<file path="src/rtl/multicycle_sequencer_if.sv">
// Control bus between the multicycle sequencer and its datapath/control decoder.
interface multicycle_sequencer_if #(
    parameter int STATE_W  = 4,
    parameter int RETIRE_W = 16
);
    logic [5:0]          opcode;
    logic                stall;
    logic                mem_ready;
    logic [STATE_W-1:0]  state;
    logic                instr_done;
    logic [RETIRE_W-1:0] retired;
    logic                trap;
    logic [1:0]          trap_cause;

    modport master (
        output opcode, stall, mem_ready,
        input  state, instr_done, retired, trap, trap_cause
    );
    modport slave (
        input  opcode, stall, mem_ready,
        output state, instr_done, retired, trap, trap_cause
    );
endinterface

</file>
<file path="src/rtl/multicycle_sequencer.sv">
// Multicycle control FSM with stall, memory handshake, retire counter and sticky trap.
// Define CONTROL_TIMEOUT_EN to compile in the memory-wait watchdog (trap cause 10).
module multicycle_sequencer #(
    parameter int STATE_W        = 4,
    parameter int RETIRE_W       = 16,
    parameter int TIMEOUT_CYCLES = 16
) (
    input  logic                    clk,
    input  logic                    rst_n,
    multicycle_sequencer_if.slave   bus
);
    typedef enum logic [3:0] {
        S_IF = 4'd0, S_RF = 4'd1, S_ALU_R3 = 4'd2, S_ALU_RI3 = 4'd3, S_ALU4 = 4'd4,
        S_BRANCH3 = 4'd5, S_MEM3 = 4'd6, S_LOAD4 = 4'd7, S_LOAD5 = 4'd8,
        S_STORE4 = 4'd9, S_JUMP3 = 4'd10, S_IMM3 = 4'd11, S_TRAP = 4'd12
    } state_e;

    logic [STATE_W-1:0]  state_q, state_d;
    logic                instr_done_q, done_d;
    logic [RETIRE_W-1:0] retired_q;
    logic                trap_q, trap_d;
    logic [1:0]          cause_q, cause_d;
    logic                legal, is_mem, waiting;
    state_e              cur;

    assign legal   = (state_q <= STATE_W'(S_TRAP));
    assign cur     = state_e'(state_q[3:0]);
    assign is_mem  = legal && (cur == S_IF || cur == S_LOAD4 || cur == S_STORE4);
    assign waiting = is_mem && !bus.stall && !bus.mem_ready;

`ifdef CONTROL_TIMEOUT_EN
    localparam int WAIT_W = $clog2(TIMEOUT_CYCLES) + 1;
    logic [WAIT_W-1:0] wait_q, wait_d;
    logic              timeout;
    assign timeout = waiting && (wait_q == WAIT_W'(TIMEOUT_CYCLES - 1));
`endif

    always_comb begin
        state_d = state_q;
        cause_d = cause_q;
        done_d  = 1'b0;
        if (!legal) begin
            state_d = STATE_W'(S_TRAP);
            cause_d = 2'b11;
        end else if (cur != S_TRAP && !bus.stall) begin
            unique case (cur)
                S_IF:                state_d = bus.mem_ready ? STATE_W'(S_RF) : state_q;
                S_RF: begin
                    unique case (bus.opcode[5:3])
                        3'b000, 3'b001: state_d = STATE_W'(S_ALU_R3);
                        3'b010, 3'b011: state_d = STATE_W'(S_ALU_RI3);
                        3'b100:         state_d = STATE_W'(S_BRANCH3);
                        3'b101:         state_d = STATE_W'(S_MEM3);
                        3'b110:         state_d = (bus.opcode == 6'b110000) ? STATE_W'(S_JUMP3) : STATE_W'(S_TRAP);
                        default:        state_d = (bus.opcode == 6'b111000) ? STATE_W'(S_IMM3) : STATE_W'(S_TRAP);
                    endcase
                    if (state_d == STATE_W'(S_TRAP)) cause_d = 2'b01;
                end
                S_ALU_R3, S_ALU_RI3: state_d = STATE_W'(S_ALU4);
                S_MEM3:              state_d = bus.opcode[2] ? STATE_W'(S_STORE4) : STATE_W'(S_LOAD4);
                S_LOAD4:             state_d = bus.mem_ready ? STATE_W'(S_LOAD5) : state_q;
                S_STORE4: begin
                    state_d = bus.mem_ready ? STATE_W'(S_IF) : state_q;
                    done_d  = bus.mem_ready;
                end
                S_ALU4, S_BRANCH3, S_LOAD5, S_JUMP3, S_IMM3: begin
                    state_d = STATE_W'(S_IF);
                    done_d  = 1'b1;
                end
                default: state_d = state_q;
            endcase
`ifdef CONTROL_TIMEOUT_EN
            if (timeout) begin
                state_d = STATE_W'(S_TRAP);
                cause_d = 2'b10;
                done_d  = 1'b0;
            end
`endif
        end
        trap_d = (state_d == STATE_W'(S_TRAP));
    end

`ifdef CONTROL_TIMEOUT_EN
    // Counter freezes under stall and restarts whenever the state moves.
    always_comb begin
        wait_d = wait_q;
        if (state_d != state_q)  wait_d = '0;
        else if (waiting)        wait_d = wait_q + WAIT_W'(1);
        else if (!bus.stall)     wait_d = '0;
    end
`endif

    always_ff @(posedge clk or negedge rst_n) begin
        if (!rst_n) begin
            state_q      <= STATE_W'(S_IF);
            instr_done_q <= 1'b0;
            retired_q    <= '0;
            trap_q       <= 1'b0;
            cause_q      <= 2'b00;
`ifdef CONTROL_TIMEOUT_EN
            wait_q       <= '0;
`endif
        end else begin
            state_q      <= state_d;
            instr_done_q <= done_d;
            if (done_d) retired_q <= retired_q + RETIRE_W'(1);
            trap_q       <= trap_d;
            cause_q      <= cause_d;
`ifdef CONTROL_TIMEOUT_EN
            wait_q       <= wait_d;
`endif
        end
    end

    assign bus.state      = state_q;
    assign bus.instr_done = instr_done_q;
    assign bus.retired    = retired_q;
    assign bus.trap       = trap_q;
    assign bus.trap_cause = cause_q;
endmodule
</file>
<file path="src/flat_wrapper.sv">
// flat-port wrapper written by rule: the top's interface ports become plain ports
module multicycle_sequencer_flat 
#(
    parameter int STATE_W        = 4,
    parameter int RETIRE_W       = 16,
    parameter int TIMEOUT_CYCLES = 16
)
  (clk, rst_n, bus_opcode, bus_stall, bus_mem_ready, bus_state, bus_instr_done, bus_retired, bus_trap, bus_trap_cause);
  multicycle_sequencer_if #(.STATE_W(STATE_W), .RETIRE_W(RETIRE_W)) bus_i ();
  input  logic clk;
  input  logic rst_n;
  input wire logic [$bits(bus_i.opcode)-1:0] bus_opcode;
  input wire logic [$bits(bus_i.stall)-1:0] bus_stall;
  input wire logic [$bits(bus_i.mem_ready)-1:0] bus_mem_ready;
  output wire logic [$bits(bus_i.state)-1:0] bus_state;
  output wire logic [$bits(bus_i.instr_done)-1:0] bus_instr_done;
  output wire logic [$bits(bus_i.retired)-1:0] bus_retired;
  output wire logic [$bits(bus_i.trap)-1:0] bus_trap;
  output wire logic [$bits(bus_i.trap_cause)-1:0] bus_trap_cause;
  assign bus_i.opcode = bus_opcode;
  assign bus_i.stall = bus_stall;
  assign bus_i.mem_ready = bus_mem_ready;
  assign bus_state = bus_i.state;
  assign bus_instr_done = bus_i.instr_done;
  assign bus_retired = bus_i.retired;
  assign bus_trap = bus_i.trap;
  assign bus_trap_cause = bus_i.trap_cause;
  multicycle_sequencer #(.STATE_W(STATE_W), .RETIRE_W(RETIRE_W), .TIMEOUT_CYCLES(TIMEOUT_CYCLES)) u_core (.clk(clk), .rst_n(rst_n), .bus(bus_i));
endmodule
</file>
<file path="config.mk">
export PLATFORM = asap7
export DESIGN_NAME = multicycle_sequencer_flat
export DESIGN_NICKNAME = d
export VERILOG_FILES = /design/src/rtl/multicycle_sequencer_if.sv /design/src/rtl/multicycle_sequencer.sv /design/src/flat_wrapper.sv
export SDC_FILE = /design/constraint.sdc
export NUM_CORES = 1
export LEC_CHECK = 0
export BUFFER_PORTS_ARGS = -buffer_cell BUFx2_ASAP7_75t_R
export CORE_MARGIN = 1.5
export CORE_UTILIZATION = 40
export CORNER = TC
export DETAILED_ROUTE_END_ITERATION = 12
export GPL_TIMING_DRIVEN = 1
export PLACE_DENSITY = 0.65
export SETUP_SLACK_MARGIN = 20.0
export SLEW_MARGIN = 20
export SYNTH_ARGS = -nofsm -noshare
export SYNTH_HDL_FRONTEND = slang
export SYNTH_SLANG_ARGS = --single-unit
</file>
<file path="constraint.sdc">
# times in ps, capacitances in fF
create_clock -name clk -period 250 [get_ports clk]
set_clock_uncertainty 20 [all_clocks]
set_input_delay 50 -clock clk [delete_from_list [all_inputs] [get_ports clk]]
set_output_delay 50 -clock clk [all_outputs]
set_load 1 [all_outputs]
</file>
; Word level (Yosys, flattened, before mapping)
; Cells that the tools add are included.
[word_totals]
register_bits = 24
out_inout_bits = 24
elab_cells = 61
inputBits = 10
[op_classes]
n_reduce_logical = 9
muxes = 20
n_addsub = 1
eq_ne = 25
magnitude_cmp = 1
[op_table]
columns = op, count
row1 = 2-to-1 mux 4 bit, 9
row2 = one-hot mux 4 bit (7 select lines), 1
row3 = "== test 4 bit, second input constant", 6
row4 = one-hot mux 4 bit (5 select lines), 1
row5 = "adder 16 x 1 -> 16 bit, second input constant", 1
row6 = "== test 4 x 3 -> 1 bit, second input constant", 4
row7 = "== test 6 bit, second input constant", 2
row8 = "== test 3 bit, second input constant", 3
row9 = "== test 4 x 2 -> 1 bit, second input constant", 2
row10 = 2-to-1 mux 2 bit, 4
row11 = "== test 3 x 2 -> 1 bit, second input constant", 2
row12 = 2-to-1 mux 3 bit, 2
row13 = "inequality test 2 bit, second input constant", 3
row14 = OR reduction 2 bit, 3
row15 = OR reduction 5 bit, 1
row16 = "== test 4 x 1 -> 1 bit, second input constant", 1
row17 = "less-or-equal comparator 4 bit, second input constant", 1
row18 = zero test 4 bit, 1
row19 = "inequality test 4 bit, second input constant", 1
row20 = "== test 3 x 1 -> 1 bit, second input constant", 1
row21 = zero test 3 bit, 1
row22 = AND reduction 3 bit, 1
row23 = 2-to-1 mux 1 bit, 2
row24 = one-hot mux 1 bit (2 select lines), 1
row25 = other kinds (2), 2

; Logic depth before layout (Yosys ltp)
; Gate-level depths: netlist of run 1.
[depth]
word_depth = 11
depth_mapped = 7
mapped_depth_nobuf = 5

; Worst setup path before layout of run 1
; OpenSTA, ideal clock, no wires.
[synth_timing]
kind = register to register
start = reg u_core.state_q[2], in the netlist u_core.bus.state[2]
end = reg u_core.retired_q[10], in the netlist u_core.bus.retired[10]
t_arrival_ps = 243.0
setup_time_ps = 24.9
synth_period_minus_slack_ps = 287.9
path_slack_ps = -37.9
t_required_ps = 205.1
n_path_buf = 1
stages_incl_launch_ff = 7
path_cell_list = DFFASRHQNx1 -> INVx3 -> AND3x1 -> OAI21x1 -> BUFx3 -> OR4x2 -> XNOR2x1
[synth_via]
elab_chain_len = 5
elab_cells_between_ends = 13
classes_between = 1 x order compare / 7 x eq/ne / 3 x mux / 2 x reduce/logical
[synth_lines]
columns = element, line
row1 = start: declaration, multicycle_sequencer.sv:18  ; logic [STATE_W-1:0] state_q, state_d;
row2 = start signal: assignment, multicycle_sequencer.sv:95  ; state_q <= STATE_W'(S_IF);
row3 = start signal: assignment, multicycle_sequencer.sv:104  ; state_q <= state_d;
row4 = == test 4 x 3 -> 1 bit / == test 4 bit (equally long branches), multicycle_sequencer.sv:46  ; unique case (cur)
row5 = OR reduction 5 bit, multicycle_sequencer.sv:46
row6 = one-hot mux 1 bit (2 select lines), multicycle_sequencer.sv:46
row7 = 2-to-1 mux 1 bit, multicycle_sequencer.sv:45  ; end else if (cur != S_TRAP && !bus.stall) begin
row8 = 2-to-1 mux 1 bit (*), multicycle_sequencer.sv:42  ; if (!legal) begin
row9 = end signal: assignment, multicycle_sequencer.sv:106  ; if (done_d) retired_q <= retired_q + RETIRE_W'(1);
row10 = end: declaration, multicycle_sequencer.sv:20  ; logic [RETIRE_W-1:0] retired_q;
; Mark *: on every way between the ends. The rest lies on a longest branch, timed or not.
; A chain may end at the register's enable or synchronous reset.

; Worst setup path in the final report of run 1
[layout_timing]
start = reg u_core.retired_q[9], in the netlist u_core.bus.retired[9]
end = reg u_core.retired_q[15], in the netlist u_core.bus.retired[15]
[layout_via]
elab_chain_len = 1
[layout_lines]
columns = element, line
row1 = adder 16 x 1 -> 16 bit, multicycle_sequencer.sv:106
; Every way passes these cells.

==> out/summary.md, run 1 <==
The flow ran to the end, but the final reports show violations. The checks that failed: setup timing. The family of cells with the greatest summed delay on the critical path was simple AND/OR/NAND/NOR gates.

The final number of setup-violating endpoints is 22, and the static leakage is 25.03 nW. Of all nets on the critical path, the largest fanout is 3. The cell depth of the worst setup path came out at 5. For the worst setup path, the data arrival time is 292 ps.

TritonCTS built the clock tree. The post-synth design cell area was 20.38 sq um. The tools report the global placer's final weighted congestion as 0.4952. The worst reg-to-reg setup slack was -31 ps.

Cell type with the largest total area after synthesis: DFFASRHQNx1_ASAP7_75t_R. In this run, CTS created clock tree buffers numbering 3. The largest net degree at the start of global routing was 25; the synthesis-stage register bit count was 24.

The number of instances in the placed design was 265. Counting along the longest clock path gives a buffer depth of 2. STA classifies the critical path startpoint as a flop.

The overall routed net length came out at 462 um. The root buffer selected by CTS is BUFx2_ASAP7_75t_R. Most frequent cell after synthesis: INVx1_ASAP7_75t_R. The total global routing track utilization was 0.05543.

The level count of the clock H-tree is 1. The number of warnings reported in the yosys synthesis log was 1. The setup path with the least slack is of type reg -> reg. The post-synthesis average cell area was 0.1425 sq um; the TritonCTS sink count was 24.

The top-level I/O count is 34, and the height of the die is 10.14 um. The part of the cycle the worst path needs is 1.124, and the post-synthesis simple-gate area fraction is 0.1938. The tools report the slack of the critical path as -30.96 ps. Wire segments on M4 add up to 44 um in the final route. The number of placement rows is 25, and the via count normalized by instance count is 5.713. By area, the combinational part of the netlist is dominated by simple AND/OR/NAND/NOR gates. Dividing the detail-routed wire length by the instance count gives 1.525 um.

Walking the worst path, the cells encountered are OR4x1, OR3x1, OR3x1, OR5x1, XNOR2x1. The post-synthesis to final-layout area growth was 55.01%. The delay of the slowest cell on the worst path was 69 ps. Before CTS, the worst setup slack after placement is -35.92 ps. The count of endpoints failing hold in the final timing report is 0, and the net count reported at finish is 265. For the detailed-route DRC error count, the log shows 0. The proportion of synthesized flip-flops having asynchronous set or reset works out to 1.000.

The run gives 0.6716 as the normalized max-slew margin. Once layout is complete, the cells apart from fillers number 303. The share of cells above drive strength 1 came out at 0.5296.

Compound-gate portion of the synthesized area: 0.1545. The die is 10.14 um wide. In this run the standard cell core region covers 47.75 sq um.

Most used flip-flop cell after synthesis: DFFASRHQNx1_ASAP7_75t_R. The max capacitance violation total is 0, and the final non-filler cell area is 31.59 sq um. The adder and majority gate portion of the synthesized area is 0. The final antenna diode count was 0; the number of I/O port buffers was 33. The area of placed instances is 26.94 sq um, and the total half-perimeter wirelength after legalization and detailed placement is 329.9 um. The first global-routing pass estimated 738 um of wire. By count the netlist is led by 30 x INVx1_ASAP7_75t_R, 24 x DFFASRHQNx1_ASAP7_75t_R, 11 x XNOR2x2_ASAP7_75t_R, 9 x OR3x1_ASAP7_75t_R. The effective utilization at floorplan was 0.4269; the required time of the worst setup path was 261 ps.

In this design, the critical path's most frequently occurring cell is OR3x1_ASAP7_75t_R. The area share of the largest cell type after synthesis came out at 0.4464. For this block, wires on M2 add up to 162 um. Once detail routing completed, the nets flagged for antenna violations numbered 0. Subtracting the final worst setup slack from the clock period gives 281.0 ps.

At the later pin of the worst-skew pair, clock insertion delay measures 49 ps. STA classifies the critical path endpoint as a flop. Power spread over the standard cell area amounts to 20930 mW/mm^2.

The number of library cell types mapped by synthesis came out at 27. Ranked by total cell area, the synthesized netlist is headed by DFFASRHQNx1_ASAP7_75t_R 45%, XNOR2x2_ASAP7_75t_R 8.7%, INVx1_ASAP7_75t_R 6.4%, OR3x1_ASAP7_75t_R 3.9%, OAI21x1_ASAP7_75t_R 3.4%. The register clock-pin slew on the reported worst setup and hold paths was 39 ps; the number of cells produced by synthesis was 143. For this design, the slowest cell found on the critical path is DFFASRHQNx1_ASAP7_75t_R. Via count of the first global-routing pass: 1638. The tightest min-delay check is of the in -> async type.

The post-synthesis share of cell area spent on xor and xnor gates is 0.1123, and the via count is 1731. The critical path contains buffers and inverters numbering 0 combined. The worst voltage drop across the vdd grid is 5027 uV. For the overflow left after global routing, the log shows 0. The worst register-to-register path has a depth of 5. The maximum clock frequency is 3.559 GHz, and the first-pass iteration count of the detailed router is 3. The fraction of the yosys area taken by sequential cells is 0.4464, and the M3 routed wirelength is 246 um.

The floorplan step defined a die boundary enclosing 102.8 sq um. Setup repair after global routing could not meet its margin everywhere. Setup total negative slack on the finished layout was measured at -252.5 ps.

For this block, the initial DRC count from the detailed router was 31. The transition at the pin with the smallest max-transition slack is 105.1 ps, and the count of final max-slew check failures is 0. On the final layout, the worst hold slack is 5.446 ps.
-- stage by stage --
step | total power, mW | utilization
4_1_cts | 0.6175 | 0.6324
5_1_grt | 0.6853 | 0.6617
6_report | 0.6614 | 0.6617
3_3_place_gp | 0.4691 | 0.5643
2_1_floorplan | 0.3647 | -
3_5_place_dp | 0.4737 | 0.5643
-- routing by layer --
layer | up-vias | track usage | part of all wire
M7 | - | 0 | 0
M1 | 669 | - | -
M3 | 122 | 0.1211 | 0.53
M4 | 15 | 0.01773 | 0.095
M5 | 0 | 0.01668 | 0.017
M6 | 0 | 0 | 0
M2 | 925 | 0.1112 | 0.35
-- worst register-to-register path, stage delays in order, from the launching register on --
cell                     delay [ps]
DFFASRHQNx1_ASAP7_75t_R          69
OR4x1_ASAP7_75t_R                45
OR3x1_ASAP7_75t_R                34
OR3x1_ASAP7_75t_R                36
OR5x1_ASAP7_75t_R                46
XNOR2x1_ASAP7_75t_R              15
-- cell type report --
type,count,area [sq um]
multi-input combinational,81,9.521
tie,24,1.050
inverter,31,1.604
fill,254,16.15
tap,50,1.458
clock buffer,3,0.2187
sequential,24,9.098
timing repair buffer,90,8.646
-- cell families after synthesis --
family                    count (synthesis)
and+or+nand+nor                          40
buffers and inverters                    37
AOI/OAI and AO/OA                        27
DFF                                      24
xor gates and xnor gates                 14
other                                     1
-- worst paths after layout --
kind	start	endpoint
min	rst_n	u_core.bus.retired[11]
min reg2reg	u_core.bus.trap_cause[0]	u_core.bus.trap_cause[0]
max reg2reg	u_core.bus.retired[9]	u_core.bus.retired[15]
max in group asynchronous	rst_n	u_core.bus.retired[3]
max	u_core.bus.retired[9]	u_core.bus.retired[15]
min in group clk	bus_stall	u_core.bus.state[3]
-- flip-flops by register name, summed over array words and instances (netlist names) --
signal                 count
u_core.bus.retired        16
u_core.bus.state           4
u_core.bus.trap_cause      2
u_core.bus.trap            1
u_core.bus.instr_done      1
-- cells in the final DEF, fill, tap and decap left out --
cell type,count
NAND3x1_ASAP7_75t_R,2
OA211x2_ASAP7_75t_R,2
BUFx3_ASAP7_75t_R,53
XNOR2x1_ASAP7_75t_R,3
OR4x1_ASAP7_75t_R,4
AOI21x1_ASAP7_75t_R,3
AO32x1_ASAP7_75t_R,1
OR3x1_ASAP7_75t_R,9
DFFASRHQNx1_ASAP7_75t_R,24
AOI211x1_ASAP7_75t_R,3
AND3x1_ASAP7_75t_R,5
OR4x2_ASAP7_75t_R,3
AND4x1_ASAP7_75t_R,2
INVx4_ASAP7_75t_R,1
NOR2x1_ASAP7_75t_R,1
OA21x2_ASAP7_75t_R,4
BUFx2_ASAP7_75t_R,22
BUFx6f_ASAP7_75t_R,18
OAI21x1_ASAP7_75t_R,6
INVx2_ASAP7_75t_R,8
TIEHIx1_ASAP7_75t_R,24
INVx3_ASAP7_75t_R,3
OR2x2_ASAP7_75t_R,2
INVx1_ASAP7_75t_R,19
AND2x4_ASAP7_75t_R,2
AND4x2_ASAP7_75t_R,1
XNOR2x2_ASAP7_75t_R,11
AO21x1_ASAP7_75t_R,6
NAND2x1_ASAP7_75t_R,1
AO221x1_ASAP7_75t_R,2
AND2x2_ASAP7_75t_R,4
OR5x1_ASAP7_75t_R,4
-- power by group --
group	internal (mW)	switching, mW
clock	0.0126	0.0329
combinational	0.264	0.175
sequential	0.155	0.0218
total	0.432	0.230
-- repair_timing --
action | in CTS | in global routing
resized for setup | 39 | 10
hold endpoints to repair | 24 | 0
endpoints found under the setup margin | 39 | 42
hold buffers | 1 | 0
pin swaps | 25 | 15
setup buffers | 20 | 13
cloned | 1 | 0
No activity file was read; power rests on OpenSTA's default activity.
==> run 2: changes to the inputs <==
ABC_AREA = 1   (was default)
PLACE_DENSITY = default   (was 0.65)
==> run 2 against run 1 <==
Compared with the run above:
- the flow still finishes with violations (setup timing)
- routed wire length down 2.8%
- combinational power up 4.5%
- critical path depth up 4
- flip-flop and latch count unchanged
- worst setup slack better by 14 ps
- critical path type unchanged
==> out/summary.md, run 2 <==
The flow ran to the end, but the final reports show violations. The checks that failed: setup timing. The kind of critical path was reg -> reg.

The tools report the total negative slack as -181.5 ps (+71.05 ps). The number of cells produced by synthesis is 171 (+20%). The post-synthesis share of cell area spent on xor and xnor gates was 0.06305 (-0.04926); the global-route wire length before repair was 739 um (+0.14%). The via count normalized by instance count was 5.160 (-9.7%); the post-synthesis simple-gate area fraction was 0.2996 (+0.1058). The proportion of synthesized flip-flops having asynchronous set or reset was 1.000 (unchanged). Power per unit of standard cell area: 19170 mW/mm^2 (-8.4%). The cell sitting at the root of the clock tree is a BUFx2_ASAP7_75t_R. The number of I/O port buffers was 33 (unchanged); the first-pass iteration count of the detailed router was 2 (-1). The run gives -17.34 ps (+18.58 ps) as the setup slack after placement. The share of cells above drive strength 1 came out at 0.4879 (-0.04175). The static leakage is 32.22 nW (+29%), and the die outline width is 10.64 um (+5.0%). The run gives 34 (unchanged) as the top-level I/O count. The maximum clock frequency was 3.751 GHz (+5.4%); the height of the die was 10.64 um (+5.0%). The run gives 2 (unchanged) as the maximum count of clock buffers along a single path. The logs give 0.4208 (-0.006077) for the effective utilization at floorplan and 17 (-45%) for the number of violations reported at the end of detailed-routing iteration 0. The tools report the area of the core as 55.51 sq um (+16%).

The largest fanout on the critical path is 6 (+3). The cell type with the largest total area after synthesis was DFFASRHQNx1_ASAP7_75t_R. The register clock-pin slew on the reported worst setup and hold paths came out at 38 ps (about the same). By instance count, the leading cell after synthesis is INVx1_ASAP7_75t_R. The adder and majority gate portion of the synthesized area works out to 0 (unchanged). Leaving out fill and tap cells, the most frequent cell in the layout is BUFx3_ASAP7_75t_R. The logs give 301 (+14%) for the net count reported at finish and 3869 uV (-23%) for the worst voltage drop across the vdd grid. The synthesis-stage register bit count was 24 (unchanged). The tools report the number of library cell types mapped by synthesis as 32 (+19%). For the fraction of the yosys area taken by sequential cells, the log shows 0.3895 (-0.05684). The area share of the largest cell type after synthesis is 0.3895 (-0.05684). The run gives 48 ps (about the same) as the source-to-sink clock delay at the later pin of the worst-skew pair. Yosys attributes the largest share of cell area to DFFASRHQNx1_ASAP7_75t_R 39%, INVx1_ASAP7_75t_R 6.7%, NOR2x1_ASAP7_75t_R 6.0%, NAND2x1_ASAP7_75t_R 5.2%, XOR2x2_ASAP7_75t_R 4.8%. Final antenna diode count: 0 (unchanged). Setup repair after global routing could not meet its margin everywhere. The via count came out at 1770 (+2.3%). The total clock buffers created by CTS was 3 (unchanged); the overall die area was 113.2 sq um (+10%). The run gives 670.0 uW (+1.3%) as the total power. The transition at the pin with the smallest max-transition slack was 106.6 ps (+1.496 ps). The post-synth design cell area was 23.36 sq um (+15%). The global placer's final weighted congestion is 0.5092 (+2.8%), and the count of final max-slew check failures is 0 (unchanged). The path class of the tightest hold or removal check is in -> async.

For the required time of the worst setup path, the log shows 264 ps (+2 ps). The largest net degree at the start of global routing was 25 (unchanged); the TritonCTS sink count was 24 (unchanged). The run gives 1758 (+7.3%) as the via count of the first global-routing pass. The compound-gate portion of the synthesized area was 0.1386 (-0.01593); the overflow left after global routing was 0 (unchanged). The run gives 23 (+4.5%) as the final number of setup-violating endpoints.

The data arrival time of the critical path was 280 ps (-12 ps). The average wire length per cell after detail routing is 1.309 um (-14%). The flip-flop count of the largest register, all copies and words added is 16 (unchanged). The run gives 11.82 sq um (+24%) as the area taken by multi-input logic gates. By area, the combinational part of the netlist is dominated by simple AND/OR/NAND/NOR gates. The detailed-route DRC error count came out at 0 (unchanged). The run gives 0.6669 (-0.004674) as the normalized max-slew margin. The tools report the total half-perimeter wirelength after legalization and detailed placement as 359.1 um (+8.9%).

The run gives 0.05068 (-0.004755) as the total global routing track utilization. The most used flip-flop cell after synthesis was DFFASRHQNx1_ASAP7_75t_R. The post-route worst hold slack is 4.556 ps (-0.8905 ps).

The register area was 9.098 sq um (unchanged). STA classifies the critical path endpoint as a flop. The part of the cycle the worst path needs was 1.066 (-0.05746).

The minimum period implied by the final worst setup slack was 266.6 ps (-14.36 ps); the number of warnings reported in the yosys synthesis log was 1 (unchanged). The run gives 449 um (-2.8%) as the overall routed net length. In the layout the commonest cells are 65 x BUFx3_ASAP7_75t_R, 29 x INVx1_ASAP7_75t_R, 24 x DFFASRHQNx1_ASAP7_75t_R, 24 x TIEHIx1_ASAP7_75t_R, 18 x BUFx2_ASAP7_75t_R.

The tools report the level count of the clock H-tree as 1 (unchanged). The final non-filler cell area was 34.95 sq um (+11%); the post-synthesis average cell area was 0.1366 sq um (-4.2%). The number of nets with antenna violations after routing was 0 (unchanged); the number of placement rows was 27 (+8.0%). The area of placed instances is 30.90 sq um (+15%). The tools report the type of origin of the critical path as a flop.

By count the netlist is led by 36 x INVx1_ASAP7_75t_R, 24 x DFFASRHQNx1_ASAP7_75t_R, 16 x NOR2x1_ASAP7_75t_R, 14 x NAND2x1_ASAP7_75t_R, 9 x AOI21x1_ASAP7_75t_R. TritonCTS built the clock tree. The slack of the critical path came out at -16.60 ps (+14.36 ps).

The logs give 0 (unchanged) for the count of endpoints failing hold in the final timing report and 339 (+33%) for the number of inserted filler cells in the final layout. The max capacitance violation total is 0 (unchanged). From synthesis to final layout, the design area changed by 49.63%.
==> run 2: cell type report <==
| type | count | area share |
|---|---|---|
| clock buffers | 3 | 0.006258 |
| inverters | 43 | 0.06341 |
| well taps | 54 | 0.04506 |
| tie cells | 24 | 0.03004 |
| flip-flops and latches | 24 | 0.2603 |
| multi-input cells | 100 | 0.3383 |
| repair buffers | 95 | 0.2566 |
==> run 2: kinds of logic after synthesis <==
logic type             count (synthesis)
AO/OA/AOI/OAI                         29
flip-flops                            24
AND/OR/NAND/NOR                       62
other                                  1
XOR/XNOR                               9
buffers and inverters                 46
==> run 2: timing repair <==
item,in CTS,in global routing
pin swaps,7,2
setup endpoints to repair,39,44
endpoints found under the hold margin,24,0
hold buffers,1,0
setup buffers,19,12
resized for setup,25,17
cloned,0,0
==> run 2: final timing paths <==
path / from / to / slack [ps] / depth (start not counted)
max in group asynchronous: rst_n / u_core.bus.state[3] / 178 / 2
min in group clk: bus_stall / u_core.bus.state[1] / 17 / 3
worst max register to register: u_core.bus.state[0] / u_core.bus.retired[3] / -17 / 9
worst max-delay path: u_core.bus.state[0] / u_core.bus.retired[3] / -17 / 9
worst min register to register: u_core.bus.retired[15] / u_core.bus.retired[15] / 44 / 2
worst min-delay path: rst_n / u_core.bus.retired[11] / 5 / 2
==> run 2: layer usage <==
metal	GRT usage	wire (um)	vias to the layer above
M4	0.01577	33	17
M3	0.1092	237	62
M7	0	0	-
M2	0.09994	162	963
M1	-	-	728
M5	0.02001	15	0
M6	0	0	0
==> run 2: critical path: stages, from the launching register on <==
cell,delay (ps)
DFFASRHQNx1_ASAP7_75t_R,72
INVx2_ASAP7_75t_R,15
BUFx3_ASAP7_75t_R,19
NAND2x1_ASAP7_75t_R,8
OAI21x1_ASAP7_75t_R,13
AOI21x1_ASAP7_75t_R,12
BUFx6f_ASAP7_75t_R,25
NAND2x2_ASAP7_75t_R,19
NOR2x2_ASAP7_75t_R,14
XOR2x2_ASAP7_75t_R,33
==> run 2: through the flow <==
stage                     instances    util
after global placement          308  0.5566
after global routing            343  0.6296
after CTS                       331  0.6047
after detailed placement        308  0.5566
after floorplan                 194       -
final                           343  0.6296
==> run 2: power by group <==
group,internal (mW),leakage (nW),total [mW],switching (mW)
registers,0.146,4.34,0.165,0.0192
clock network,0.0126,0.205,0.0449,0.0323
logic,0.253,27.7,0.460,0.207
==> run 3: changes to the inputs <==
TNS_END_PERCENT = 20   (was default)
==> run 3 against run 2 <==
Compared with the run above:
- the run still ends with setup timing unresolved
- count of clock-buffer cells in the layout unchanged
- worst hold slack got worse by 2.2 ps
- flip-flop and latch count unchanged
- maximum frequency increased by 0.37%
- worst setup slack improved by 0.99 ps
- utilization decreased by 4.5 points
- non-clock buffer count decreased by 28
- largest cell class unchanged
==> out/summary.md, run 3 (synthesis results as in run 2) <==
The run gives 622.8 uW (-7.0%) as the total power. The source-to-sink clock delay at the later pin of the worst-skew pair is 51 ps (+3 ps). The maximum clock frequency was 3.765 GHz (+0.37%); the total routed wire length on the M2 layer was 177 um (+9.3%). Worst voltage drop across the vdd grid: 4184 uV (+8.2%).

The tightest min-delay check is of the in -> async type. The via count of the first global-routing pass is 1610 (-8.4%). STA classifies the critical path startpoint as a flop. The run gives 0 (unchanged) as the detailed-route DRC error count.

For the TritonCTS sink count, the log shows 24 (unchanged). The worst reg-to-reg setup slack was -16 ps (about the same). The clock network fraction of design power is 0.083 (+0.016), and the overflow left after global routing is 0 (unchanged). The via count normalized by instance count was 5.203 (+0.82%); the total net switching power was 253.5 uW (-2.1%). The largest net degree at the start of global routing is 25 (unchanged), and the switching share of power is 0.4071 (+0.02061). The logs give 32.44 sq um (-7.2%) for the final non-filler cell area and 334 (-1.5%) for the number of inserted filler cells in the final layout.

The height of the die is 10.64 um (unchanged). The type of destination of the critical path is a flop. Among the stages of the critical path, the cell type that occurs most often is NOR2x2_ASAP7_75t_R.

The part of the cycle the worst path needs is 1.062 (-0.003970), and the normalized max-slew margin is 0.6622 (-0.004697). The required time of the worst setup path is 268 ps (+4 ps). The total half-perimeter wirelength after legalization and detailed placement was 354.3 um (-1.3%). The tools report the number of nets with antenna violations after routing as 0 (unchanged). The library cell used most frequently in the layout, excluding fill and tap cells, is BUFx3_ASAP7_75t_R.

For the number of violations reported at the end of detailed-routing iteration 0, the log shows 12 (-5). The global-route wire length before repair came out at 706 um (-4.5%). The largest individual stage delay along the critical path comes from the cell DFFASRHQNx1_ASAP7_75t_R. The minimum period implied by the final worst setup slack works out to 265.6 ps (-0.9926 ps).

The overall die area was 113.2 sq um (unchanged); the average wire length per cell after detail routing was 1.351 um (+3.2%). The final antenna diode count is 0 (unchanged). The run finished, with violations left. Effective utilization at floorplan: 0.4208 (unchanged). The combinational fraction of design power is 0.651 (-0.036), and the level count of the clock H-tree is 1 (unchanged).

The number of placement rows was 27 (unchanged); the buffering stage count on the worst path with inverters included was 3 (unchanged). The max capacitance violation total was 0 (unchanged). The first-pass iteration count of the detailed router was 2 (unchanged); the post-synthesis to final-layout area growth was 38.89%.

The run gives 24 (+4.3%) as the final number of setup-violating endpoints. The die outline width came out at 10.64 um (unchanged). The largest fanout on the critical path is 6 (unchanged), and the total clock buffers created by CTS is 3 (unchanged). The logs give 273 (-9.3%) for the net count reported at finish and 30.78 sq um (-0.38%) for the area of placed instances. For the sequential share of power, the log shows 0.267 (+0.021).

The root buffer selected by CTS is BUFx2_ASAP7_75t_R. The tools report the count of final max-slew check failures as 0 (unchanged). The tools report the via count as 1644 (-7.1%). The signal on the critical path passes through BUFx6f, NOR2x2, NOR2x2, INVx3, AOI21x1, BUFx6f, NAND2x2, NOR2x2, XOR2x2. The slack of the critical path came out at -15.60 ps (+0.9926 ps). For the overall routed net length, the log shows 427 um (-4.9%). The setup path with the least slack is of type reg -> reg. Setup repair after global routing could not meet its margin everywhere. The internal power was 369.2 uW (-10%); the area of the core was 55.51 sq um (unchanged). The final reports fail on setup timing. The family of cells with the greatest summed delay on the critical path is flip-flops. The M4 routed wirelength was 31 um (-6.1%); the flip-flop count of the largest register, all copies and words added was 16 (unchanged).

For the total global routing track utilization, the log shows 0.04828 (-0.002395). The logs give 284 ps (+3 ps) for the data arrival time of the critical path and 27.24 nW (-15%) for the static leakage. The run gives 203 um (-14%) as the M3 routed wirelength. The logs give 2 (unchanged) for the maximum count of clock buffers along a single path and 34 (unchanged) for the top-level I/O count. The delay of the slowest cell on the worst path is 69 ps (-3 ps). Number of I/O port buffers: 33 (unchanged). TritonCTS built the clock tree. The share of cells above drive strength 1 is 0.4313 (-0.05659). The top cell types in the final layout, fill and taps aside, are 39 x BUFx3_ASAP7_75t_R, 30 x INVx1_ASAP7_75t_R, 24 x DFFASRHQNx1_ASAP7_75t_R, 24 x TIEHIx1_ASAP7_75t_R, 18 x BUFx2_ASAP7_75t_R.

The power per unit of standard cell area came out at 19200 mW/mm^2 (+0.14%). The transition at the pin with the smallest max-transition slack works out to 108.1 ps (+1.503 ps). The total negative slack was -172.3 ps (+9.163 ps). The global placer's final weighted congestion was 0.5121 (+0.57%). Count of endpoints failing hold in the final timing report: 0 (unchanged). The register clock-pin slew on the reported worst setup and hold paths is 42 ps (+4 ps).
-- run 3: stage by stage --
step | util | cells | hold slack [ps] | setup slack, ps
3_5_place_dp | 0.5545 | 308 | 38.88 | -16.09
4_1_cts | 0.5760 | 315 | 3.779 | -18.47
3_3_place_gp | 0.5545 | 308 | 38.36 | -12.06
2_1_floorplan | - | 194 | 8.837 | -39.73
5_1_grt | 0.5845 | 316 | 2.971 | -27.21
6_report | 0.5845 | 316 | 2.389 | -15.60
-- run 3: worst reg2reg max path, stage delays in order (launching register included) --
cell	delay [ps]
DFFASRHQNx1_ASAP7_75t_R	69
BUFx6f_ASAP7_75t_R	27
NOR2x2_ASAP7_75t_R	14
NOR2x2_ASAP7_75t_R	14
INVx3_ASAP7_75t_R	9
AOI21x1_ASAP7_75t_R	10
BUFx6f_ASAP7_75t_R	25
NAND2x2_ASAP7_75t_R	19
NOR2x2_ASAP7_75t_R	14
XOR2x2_ASAP7_75t_R	33
-- run 3: final cells by class --
cell class,count,area (sq um),area share
multi-input combinational,100,11.82,0.3645
inverter,43,2.202,0.06787
tie,24,1.050,0.03236
sequential,24,9.098,0.2804
clock buffer,3,0.2187,0.006742
clock inverter,1,0.07290,0.002247
tap,54,1.575,0.04854
timing repair buffer,67,6.401,0.1973
-- run 3: power groups by stage --
stage | Combinational (mW) | Clock, mW | Sequential (mW)
final | 0.405 | 0.0515 | 0.166
after global routing | 0.425 | 0.0561 | 0.168
after CTS | 0.393 | 0.0525 | 0.166
after detailed placement | 0.359 | 0 | 0.169
after global placement | 0.358 | 0 | 0.169
after floorplan | 0.210 | 0 | 0.184
-- run 3: repair_timing --
action	CTS	global route
pin swaps	6	3
setup endpoints to repair	42	45
gates resized for setup	28	13
hold buffers	1	0
setup buffers	2	1
hold endpoints to repair	24	0
-- run 3: final timing paths --
kind / from / end / depth (start not counted)
setup / recovery: u_core.bus.state[2] / u_core.bus.retired[3] / 9
hold / removal: rst_n / u_core.bus.trap_cause[0] / 2
setup reg to reg: u_core.bus.state[2] / u_core.bus.retired[3] / 9
hold reg to reg: u_core.bus.retired[14] / u_core.bus.retired[14] / 1
max in group asynchronous: rst_n / u_core.bus.retired[8] / 2
min in group clk: bus_stall / u_core.bus.state[1] / 3
-- run 3: metal layers --
metal | part of all wire | vias up | global-route usage
M3 | 0.48 | 68 | 0.09274
M1 | - | 673 | -
M2 | 0.41 | 881 | 0.1091
M4 | 0.073 | 22 | 0.01792
M6 | 0 | 0 | 0
M7 | 0 | - | 0
M5 | 0.035 | 0 | 0.01556
